## src/rtl/afifo_pkg.sv

```systemverilog
// rtl/afifo_pkg.sv - shared types and sizes for the async FIFO read-side drain
package afifo_pkg;

    localparam int DSIZE_DEFAULT = 8;
    localparam int CNT_W_DEFAULT = 16;
    localparam int BUF_DEPTH     = 2;

    typedef enum logic [1:0] {
        IDLE,
        RUN,
        FLUSH
    } drain_state_t;

endpackage

```

## src/rtl/afifo_skid_buf.sv

```systemverilog
// rtl/afifo_skid_buf.sv - 2-entry order-preserving output buffer with synchronous clear
module afifo_skid_buf
    import afifo_pkg::*;
#(
    parameter int DSIZE = DSIZE_DEFAULT
) (
    input  logic             clk_i,
    input  logic             rst_i,
    input  logic             push_i,
    input  logic [DSIZE-1:0] push_data_i,
    input  logic             pop_i,
    input  logic             clr_i,
    output logic [1:0]       count_o,
    output logic [DSIZE-1:0] head_o,
    output logic             valid_o
);

    logic [DSIZE-1:0] mem_q [BUF_DEPTH];
    logic             wr_ptr_q;
    logic             rd_ptr_q;
    logic [1:0]       count_q;

    // Clear wins over a same-edge push or pop; the caller guards push against a full buffer.
    always_ff @(posedge clk_i or posedge rst_i) begin
        if (rst_i) begin
            for (int i = 0; i < BUF_DEPTH; i++) begin
                mem_q[i] <= '0;
            end
            wr_ptr_q <= 1'b0;
            rd_ptr_q <= 1'b0;
            count_q  <= 2'd0;
        end else if (clr_i) begin
            wr_ptr_q <= 1'b0;
            rd_ptr_q <= 1'b0;
            count_q  <= 2'd0;
        end else begin
            if (push_i) begin
                mem_q[wr_ptr_q] <= push_data_i;
                wr_ptr_q        <= ~wr_ptr_q;
            end
            if (pop_i) begin
                rd_ptr_q <= ~rd_ptr_q;
            end
            count_q <= count_q + {1'b0, push_i} - {1'b0, pop_i};
        end
    end

    assign count_o = count_q;
    assign valid_o = (count_q != 2'd0);
    assign head_o  = valid_o ? mem_q[rd_ptr_q] : '0;

endmodule

```

## src/rtl/afifo_rd_drain.sv

```systemverilog
// rtl/afifo_rd_drain.sv - read-domain FIFO consumer: pops into a 2-entry buffer, flush/enable FSM, counters
module afifo_rd_drain
    import afifo_pkg::*;
#(
    parameter int DSIZE = DSIZE_DEFAULT,
    parameter int CNT_W = CNT_W_DEFAULT
) (
    input  logic             rd_clk,
    input  logic             rd_rst,
    input  logic [DSIZE-1:0] rd_data,
    input  logic             rd_empty,
    output logic             rd_inc,
    input  logic             en,
    input  logic             flush,
    output logic [DSIZE-1:0] m_data,
    output logic             m_valid,
    input  logic             m_ready,
    output logic             flushing,
    output logic [CNT_W-1:0] beat_cnt,
    output logic [CNT_W-1:0] drop_cnt
);

    drain_state_t     state_q;
    logic             flushing_q;
    logic [CNT_W-1:0] beat_q;
    logic [CNT_W-1:0] drop_q;

    logic [1:0]       buf_count;
    logic [DSIZE-1:0] buf_head;
    logic             buf_valid;
    logic             handshake;
    logic             buf_push;
    logic             buf_clr;

    // Pop decision looks only at state, occupancy and empty so m_ready never reaches rd_inc.
    always_comb begin
        rd_inc = 1'b0;
        case (state_q)
            RUN:     rd_inc = !rd_empty && (buf_count < 2'(BUF_DEPTH));
            FLUSH:   rd_inc = !rd_empty;
            default: rd_inc = 1'b0;
        endcase
    end

    assign m_valid   = buf_valid && (state_q != FLUSH);
    assign m_data    = buf_head;
    assign handshake = m_valid && m_ready;
    assign buf_push  = rd_inc && (state_q == RUN);
    assign buf_clr   = flush || (state_q == FLUSH);

    afifo_skid_buf #(
        .DSIZE (DSIZE)
    ) u_buf (
        .clk_i       (rd_clk),
        .rst_i       (rd_rst),
        .push_i      (buf_push),
        .push_data_i (rd_data),
        .pop_i       (handshake),
        .clr_i       (buf_clr),
        .count_o     (buf_count),
        .head_o      (buf_head),
        .valid_o     (buf_valid)
    );

    always_ff @(posedge rd_clk or posedge rd_rst) begin
        if (rd_rst) begin
            state_q    <= IDLE;
            flushing_q <= 1'b0;
        end else if (flush) begin
            state_q    <= FLUSH;
            flushing_q <= 1'b1;
        end else begin
            case (state_q)
                IDLE: if (en) state_q <= RUN;
                RUN:  if (!en) state_q <= IDLE;
                FLUSH: begin
                    if (rd_empty) begin
                        state_q    <= IDLE;
                        flushing_q <= 1'b0;
                    end
                end
                default: begin
                    state_q    <= IDLE;
                    flushing_q <= 1'b0;
                end
            endcase
        end
    end

    // Beats wrap; drops stick at all-ones so a long flush cannot alias back to a small count.
    always_ff @(posedge rd_clk or posedge rd_rst) begin
        if (rd_rst) begin
            beat_q <= '0;
            drop_q <= '0;
        end else begin
            if (handshake) begin
                beat_q <= beat_q + CNT_W'(1);
            end
            if ((state_q == FLUSH) && rd_inc && (drop_q != '1)) begin
                drop_q <= drop_q + CNT_W'(1);
            end
        end
    end

    assign flushing = flushing_q;
    assign beat_cnt = beat_q;
    assign drop_cnt = drop_q;

endmodule

```

## config.mk

```make
export PLATFORM = ihp-sg13g2
export DESIGN_NAME = afifo_rd_drain
export DESIGN_NICKNAME = d
export VERILOG_FILES = /design/src/rtl/afifo_pkg.sv /design/src/rtl/afifo_skid_buf.sv /design/src/rtl/afifo_rd_drain.sv
export SDC_FILE = /design/constraint.sdc
export NUM_CORES = 1
export LEC_CHECK = 0
export BUFFER_PORTS_ARGS = -buffer_cell sg13g2_buf_4
export CORE_AREA = 25 25 118 131
export CTS_BUF_LIST = sg13g2_buf_4 sg13g2_buf_8
export DETAILED_ROUTE_END_ITERATION = 12
export DIE_AREA = 0 0 143 156
export GPL_ROUTABILITY_DRIVEN = 0
export GPL_TIMING_DRIVEN = 0
export HOLD_SLACK_MARGIN = 0.03
export PLACE_DENSITY_LB_ADDON = 0.25
export SLEW_MARGIN = 5
export SYNTH_ARGS = -nofsm -noshare
export SYNTH_HDL_FRONTEND = slang
export SYNTH_SLANG_ARGS = --single-unit
```

## constraint.sdc

```tcl
create_clock -name rd_clk -period 1.75 [get_ports rd_clk]
set_clock_uncertainty 0.05 [all_clocks]
set_input_delay 0 -clock rd_clk [delete_from_list [all_inputs] [get_ports rd_clk]]
set_output_delay 0 -clock rd_clk [all_outputs]
set_load 0.01 [all_outputs]
```

==> impl_results.md, run 1 <==
* Cell taking the most area after synthesis: dfrbpq_1
* Via/cell ratio at 5.93
* Syn_nets at between 200 and 300
* Unrepaired setup endpoints after global routing: no
* Area contributors post-synth: dfrbpq_1 (58%), mux2_1 (8.2%), xnor2_1 (4.1%), a21oi_1 (3.7%), nand2_1 (3.0%)
* Final setup violation count at 0
* Hold Vio Cnt, Final at 0
* Fmax at 724 MHz
* Final period utilization at between 70 and 80%
* GRT overflow at 0
* Largest family of logic cells by synthesized area: simple AND/OR/NAND/NOR gates
* Internal at 2.16 mW
* Initial core utilization at 49.4%
* Net Sw Frac at 16.3%
* H-tree Lvls at 3
* Final wirelength at 8730 µm
* Xor/xnor share of the synthesized area at 6.56%
* Vias in the first global route at about 2100
* NetSw at 0.419 mW
* Reg clk slew, reported paths at 0.05 ns
* Die width at approximately 140 µm
* DRC viols at 0
* Initial DRC Count at approximately 110
* Post-CTS Resized at 0
* Final #Nets at 345
* Post-synthesis sequential area ratio at 58.0%
* WS Path Type: flop to flop
* Antenna violations before repair at 0
* Fraction of the mapped netlist area in compound gates at 4.57%
* Gate power share at between 10% and 20%
* Top sig layer: Metal4
* Via count at around 2000
* Worst slack at placement at 0.376 ns
* First-pass GRT wire length at 13700 µm
* Number of synthesis warnings at 1
* Max Cap Viol at 0
* Largest net degree at the start of global routing at 9
* Max transition margin at just over 80%
* Leak at roughly 260 nW
* Synthesized area per cell at 19.7 µm²
* Post-Layout Inst Area at 5930 µm²
* Final worst setup slack at between 0.3 and 0.4 ns
* R2R Setup Slk at between 0.3 and 0.4 ns
* Final hold slack at 0.220 ns
* Tap cells at 0
* Flop pwr share at 72.6%
* Clock Sinks at 55
* Minimum clock period after layout at 1.38 ns
* R2R Path End: drop_cnt[13]
* Root buf cell: buf_4
* Top cell type's share of synthesized area at 58.0%
* Clock Power Share at between 10% and 20%
* Total Routing Usage GR at between 5 and 6%
* CTS Buffer Depth at 2
* Die Span Y at 156 µm
* Slew Limit Fails at 0
* Cell Area, Placed at 5560 µm²
* Startpoint types: flop
* Share of cells above drive strength 1 at 21.2%
* Max-fanout violation count at 0
* Ports at 57
* CP Data Arrival Time at between 1 and 1.5 ns
* Metal3 wire len at a little under 4000 µm
* Post-route ant nets at 0
* Slew @ Worst Pin at around 0.46 ns
* Cells on worst reg2reg path at 5
* PD cells at between 400 and 500 nW/µm²
* Row cnt at 27
* CTS tree: built
* Worst vdd ir at 0.00462 V
* Die area at 22300 µm²
* Post-synthesis mux area share at between 8 and 9%
* Design Power at 2.58 mW
* Post-synthesis simple-gate area fraction at 20.5%
* Reg2reg start: drop_cnt[3]
* Worst min path class: primary input to asynchronous set/reset pin
* Post-Synthesis Cells at 236
* Metal2 wire length at 4790 µm
* Layout area overhead at 27.5%
* ANT cells at 0
* Status: complete, no violations
* Synthesized cell area at 4650 µm²
* Critical path required time at around 1.8 ns
* Fin Setup TNS at 0 ns
* Crit. End Element: flop
* Crit path from: drop_cnt[3]
* Post-DP HPWL at 6710 µm
* Number of library cell types mapped by synthesis at 28
* PortBufs at 56
* CTS Buf Count at 9
* WL Metal4 at 53 µm
* Core Area at 9410 µm²
* Yosys reg bits at 55
* First-pass detailed-route iteration total at 4
* DR WL/cell at between 20 and 30 µm
* CP Max Fanout at 8
* Worst-Skew Late Latency at 0.23 ns
critical path: stages (launching register included):
cell and delay, ns:
dfrbpq_1 0.23, nand4_1 0.21, nor4_2 0.22, buf_1 0.21, nand4_1 0.21, xnor2_1 0.14
state kept, by name, indices dropped and copies added, names as in the netlist:
| register | flops |
|---|---|
| flushing | 1 |
| drop_cnt | 16 |
| u_buf.mem_q | 16 |
| u_buf.count_o | 2 |
| u_buf.wr_ptr_q | 1 |
| u_buf.rd_ptr_q | 1 |
| state_q | 2 |
| beat_cnt | 16 |
layout make-up:
class	instances	area, µm²
Buffer	6	45.4
Clock buffer	9	131
Clock inverter	1	5.44
Fill cell	467	3480
Inverter	7	38.1
Multi-Input combinational cell	168	1870
Sequential cell	55	2690
Timing Repair Buffer	84	1140
cell usage after synthesis (all sizes together):
| master | count |
|---|---|
| dfrbpq | 55 |
| nor4 | 4 |
| buf | 6 |
| nor2 | 11 |
| xnor2 | 13 |
| and2 | 4 |
| nand2 | 19 |
| nand2b | 14 |
| a21o | 1 |
| mux2 | 22 |
| inv | 7 |
| nand3b | 1 |
| nor3 | 11 |
| o21ai | 3 |
| nor2b | 4 |
| nand3 | 14 |
| a21oi | 19 |
| and3 | 3 |
| or3 | 2 |
| and4 | 3 |
| nand4 | 9 |
| xor2 | 8 |
| or2 | 3 |
metal layers:
metal	vias to the layer above	global-route usage, %
Metal1	1051	-
Metal2	896	14.4
Metal3	10	8.76
Metal4	0	0
Metal5	-	0
how the worst max path moves through the flow:
stage	depth (start not counted)	slack, ns	endpoint
2_1_floorplan	1	0.53	beat_cnt[0]
3_3_place_gp	2	0.12	u_buf.mem_q[3]
3_5_place_dp	5	0.38	drop_cnt[13]
4_1_cts	5	0.36	drop_cnt[13]
5_1_grt	5	0.19	drop_cnt[13]
6_report	5	0.37	drop_cnt[13]
metrics by stage:
step	util, %	cells
floorplan	-	236
global placement	58.0	292
detailed placement	59.1	306
CTS	63.0	330
global route	63.0	330
finish	63.0	330
kinds of logic (layout without fill, tap and decap cells):
group,count (synthesis),in the layout
flip-flops,55,55
AO/OA/AOI/OAI,23,23
multiplexers,22,22
buffers and inverters,13,107
XOR/XNOR,21,21
AND/OR/NAND/NOR,102,102
placed cells by master (no fill, tap or decap), drive strengths merged, types with 4 or more instances in the layout:
cell          n
dfrbpq       55
nor2         11
nor2b         4
xnor2        13
nand2        19
nand4         9
mux2         22
buf          85
nor3         11
inv           8
nand2b       14
xor2          8
nor4          4
dlygate4sd3  14
nand3        14
a21oi        19
and2          4
power by group through the flow:
stage / Combinational, mW / Sequential [mW] / Clock, mW
after floorplan: 0.0954 / 1.89 / 0
after global placement: 0.234 / 1.90 / 0
after detailed placement: 0.246 / 1.89 / 0
after CTS: 0.265 / 1.87 / 0.457
after global routing: 0.284 / 1.88 / 0.504
final: 0.258 / 1.87 / 0.448
what timing repair did:
action	in CTS	in global routing
setup buffers	0	0
endpoints found under the hold margin	30	0
hold buffers	14	0
(Power assumes the default switching activity.)
==> run 2, diff against run 1 <==
Settings changed: ABC_AREA from default to 1, CORE_AREA 25 25 118 131 to 25 25 119 131, DIE_AREA 0 0 143 156 to 0 0 144 156.
Clock period 1.75 ns to 1.25 ns, I/O delays scaled along.
==> run 2 against run 1 <==
Against the previous run:
- sequential share of layout area decreased by 4.0 points
- critical endpoint unchanged
- the run now ends with setup timing unresolved
- register-to-register slack got worse by 0.77 ns
- final area increased by 10%
- die area increased by 0.70%
- wire length increased by 12%
- final cell count increased by 27%
- non-clock buffer count increased by 45
- setup slack got worse by 0.77 ns
- critical path depth increased by 11
- critical path type unchanged
- clock-buffer cell count unchanged
- core utilization increased by 5.8 points
- largest cell class unchanged
==> impl_results.md, run 2 <==
* Fmax at between 600 and 700 MHz
* Ports at 57
* Final worst setup slack at -0.402 ns
* Layout area overhead at 39.5%
* WL Metal4 at 112 µm
* Via count at about 2200
* Post-synthesis simple-gate area fraction at 21.2%
* Number of library cell types mapped by synthesis at 25
* Root buf cell: buf_4
* Unrepaired setup endpoints after global routing: yes
* Hold_buf cts at 13
* GRT overflow at 0
* ANT cells at 0
* Reg2reg start: drop_cnt[3]
* Total Routing Usage GR at between 6 and 7%
* Failing checks: setup timing
* R2R Setup Slk at -0.40 ns
* Via/cell ratio at 5.35
* Fraction of the mapped netlist area in compound gates at 7.16%
* Die area at 22500 µm²
* Reg clk slew, reported paths at 0.05 ns
* Cells after DPL at 348
* Die Span Y at roughly 160 µm
* Crit. End Element: flop
* Post-DP HPWL at 6870 µm
* Cell taking the most area after synthesis: dfrbpq_1
* Fin Setup TNS at -6.50 ns
* First-pass detailed-route iteration total at 4
* Leak at around 230 nW
* Startpoint types: flop
* Worst Hold Path EP: u_buf.rd_ptr_q
* Vias in the first global route at 2404
* CP Max Fanout at 3
* Final period utilization at 132%
* Worst min path class: primary input to flop
* Largest net degree at the start of global routing at 9
* Slew @ Worst Pin at 0.251 ns
* Number of synthesis warnings at 1
* Final #Nets at 427
* Top-count cell post-synth: dfrbpq_1
* Final setup violation count at 22
* Largest family of logic cells by synthesized area: simple AND/OR/NAND/NOR gates
* Max Cap Viol at 0
* Antenna violations before repair at 0
* Area contributors post-synth: dfrbpq_1 (57%), nand2_1 (7.6%), o21ai_1 (4.3%), nand3_1 (3.9%), xnor2_1 (3.7%)
* Core Area at 9500 µm²
* Post-Synthesis Cells at ~270
* Max transition margin at 90.0%
* Post-synthesis mux area share at 2.71%
* WS Path Type: flop to flop
* Commonest non-fill, non-tap cell in the layout: buf_4
* Post-synthesis sequential area ratio at between 50% and 60%
* Filler cells at ~460
* Synthesized area per cell at 17.2 µm²
* Design Power at 3.69 mW
* Prevailing post-synth register cell: dfrbpq_1
* DR WL/cell at 23.5 µm
* PD cells at 564 nW/µm²
* Share of cells above drive strength 1 at 31.6%
* Minimum clock period after layout at 1.65 ns
* Die width at between 100 and 150 µm
* Max-fanout violation count at 0
* Synthesized cell area at 4690 µm²
* CTS tree: built
* Hold Path Stages at 4
* Metal2 wire length at 5690 µm
* Cells on worst reg2reg path at 16
* CTS Buffer Depth at 2
* Worst-Skew Late Latency at 0.24 ns
* Crit path from: drop_cnt[3]
* Top cell type's share of synthesized area at between 50% and 60%
* Metal3 wire len at 4010 µm
* CTS Buf Count at 9
* Yosys reg bits at 55
* H-tree Lvls at 3
* Post-route ant nets at 0
* PortBufs at 56
* Slew Limit Fails at 0
* Row cnt at 27
* Synth cell count leaders: dfrbpq_1 (55), nand2_1 (49), inv_1 (31), o21ai_1 (22), nand3_1 (20)
* DRC viols at 0
* Initial core utilization at 49.4%
* Syn_nets at 287
* Final wirelength at 9810 µm
* Hold Vio Cnt, Final at 0
* Xor/xnor share of the synthesized area at slightly above 6%
* Critical path required time at approximately 1.3 ns
* CP Data Arrival Time at 1.73 ns
* Final std cells w/o fill at 418
* First-pass GRT wire length at 15900 µm
* Status: finished, violations left
* Hold Path Origin: m_ready
* R2R Path End: drop_cnt[13]
* Initial DRC Count at 89
* Worst vdd ir at between 0.005 and 0.006 V
* Highest-count cells in the layout ignoring fill and taps: buf_4 (69), buf_1 (48), dfrbpq_1 (46), inv_1 (36), nand2_1 (34)
* Clock Sinks at 55
* Tap cells at 0
## run 2: changes by cell type after synthesis, sizes merged, moves of 4 or more
cell / delta
nor3: -4
nand4: -7
inv: +25
mux2: -15
nor2b: +4
a21oi: -4
nand2b: -12
nand2: +36
o21ai: +19
nand3: +6
nor2: +6
## run 2: per-stage QoR
| step | util [%] | setup slack [ns] | cell area (µm²) | hold WS [ns] |
|---|---|---|---|---|
| 2_1_floorplan | - | -0.367 | 4700 | 0.0487 |
| 4_1_cts | 68.4 | -0.469 | 6500 | 0.0153 |
| 6_report | 68.8 | -0.402 | 6540 | 0.0323 |
| 3_5_place_dp | 59.5 | -1.02 | 5650 | 0.116 |
| 5_1_grt | 68.8 | -0.547 | 6540 | 0.0200 |
| 3_3_place_gp | 58.0 | -0.607 | 5520 | 0.115 |
## run 2: timing repair
action	in CTS	in global routing
endpoints found under the hold margin	25	1
pin swaps	16	15
resized for setup	34	20
setup buffers	48	10
endpoints found under the setup margin	39	53
## run 2: kinds of logic after synthesis
kind of cell | Yosys count
buf+inv | 38
compound gates | 37
flops | 55
xor+xnor | 20
mux | 7
simple gates | 116
## run 2: layout make-up
type                    count  area [µm²]  area share [%]
clock buffers               9         131            2.00
flip-flops and latches     55        2710            41.4
repair buffers            129        1560            23.9
inverters                  32         180            2.75
plain buffers               6        74.4            1.14
clock inverters             7        38.1           0.583
multi-input cells         180        1840            28.2
## run 2: worst max-delay path by stage
stage                         to  slack, ns  depth (start not counted)
floorplan            drop_cnt[9]      -0.37                         12
CTS                  drop_cnt[6]      -0.47                         16
global placement     drop_cnt[5]      -0.61                         12
detailed placement  drop_cnt[11]      -1.02                         14
finish              drop_cnt[13]      -0.40                         16
global route         drop_cnt[6]      -0.55                         16
## run 2: worst max-delay path, cell delays in order (launching register included)
cell	delay, ns
dfrbpq_2	0.20
inv_1	0.05
nor3_2	0.10
nand4_1	0.10
buf_2	0.11
nor3_2	0.09
nand4_1	0.11
buf_2	0.11
nor3_2	0.08
nand3_1	0.09
buf_4	0.09
buf_8	0.07
nand2_2	0.04
buf_8	0.08
buf_1	0.07
nand2_2	0.05
nand2_1	0.03
## run 2: per-layer routing
metal / vias to the layer above / GRT usage [%] / share of wire, %
Metal1: 1205 / - / -
Metal2: 1001 / 17.9 / 58
Metal3: 32 / 8.66 / 41
Metal5: - / 0 / 0
Metal4: 0 / 0 / 1.1
## run 2: power by group
part	internal [mW]	total (mW)	switching, mW
clock	0.283	0.682	0.399
sequential	2.51	2.56	0.0495
combinational	0.238	0.449	0.211
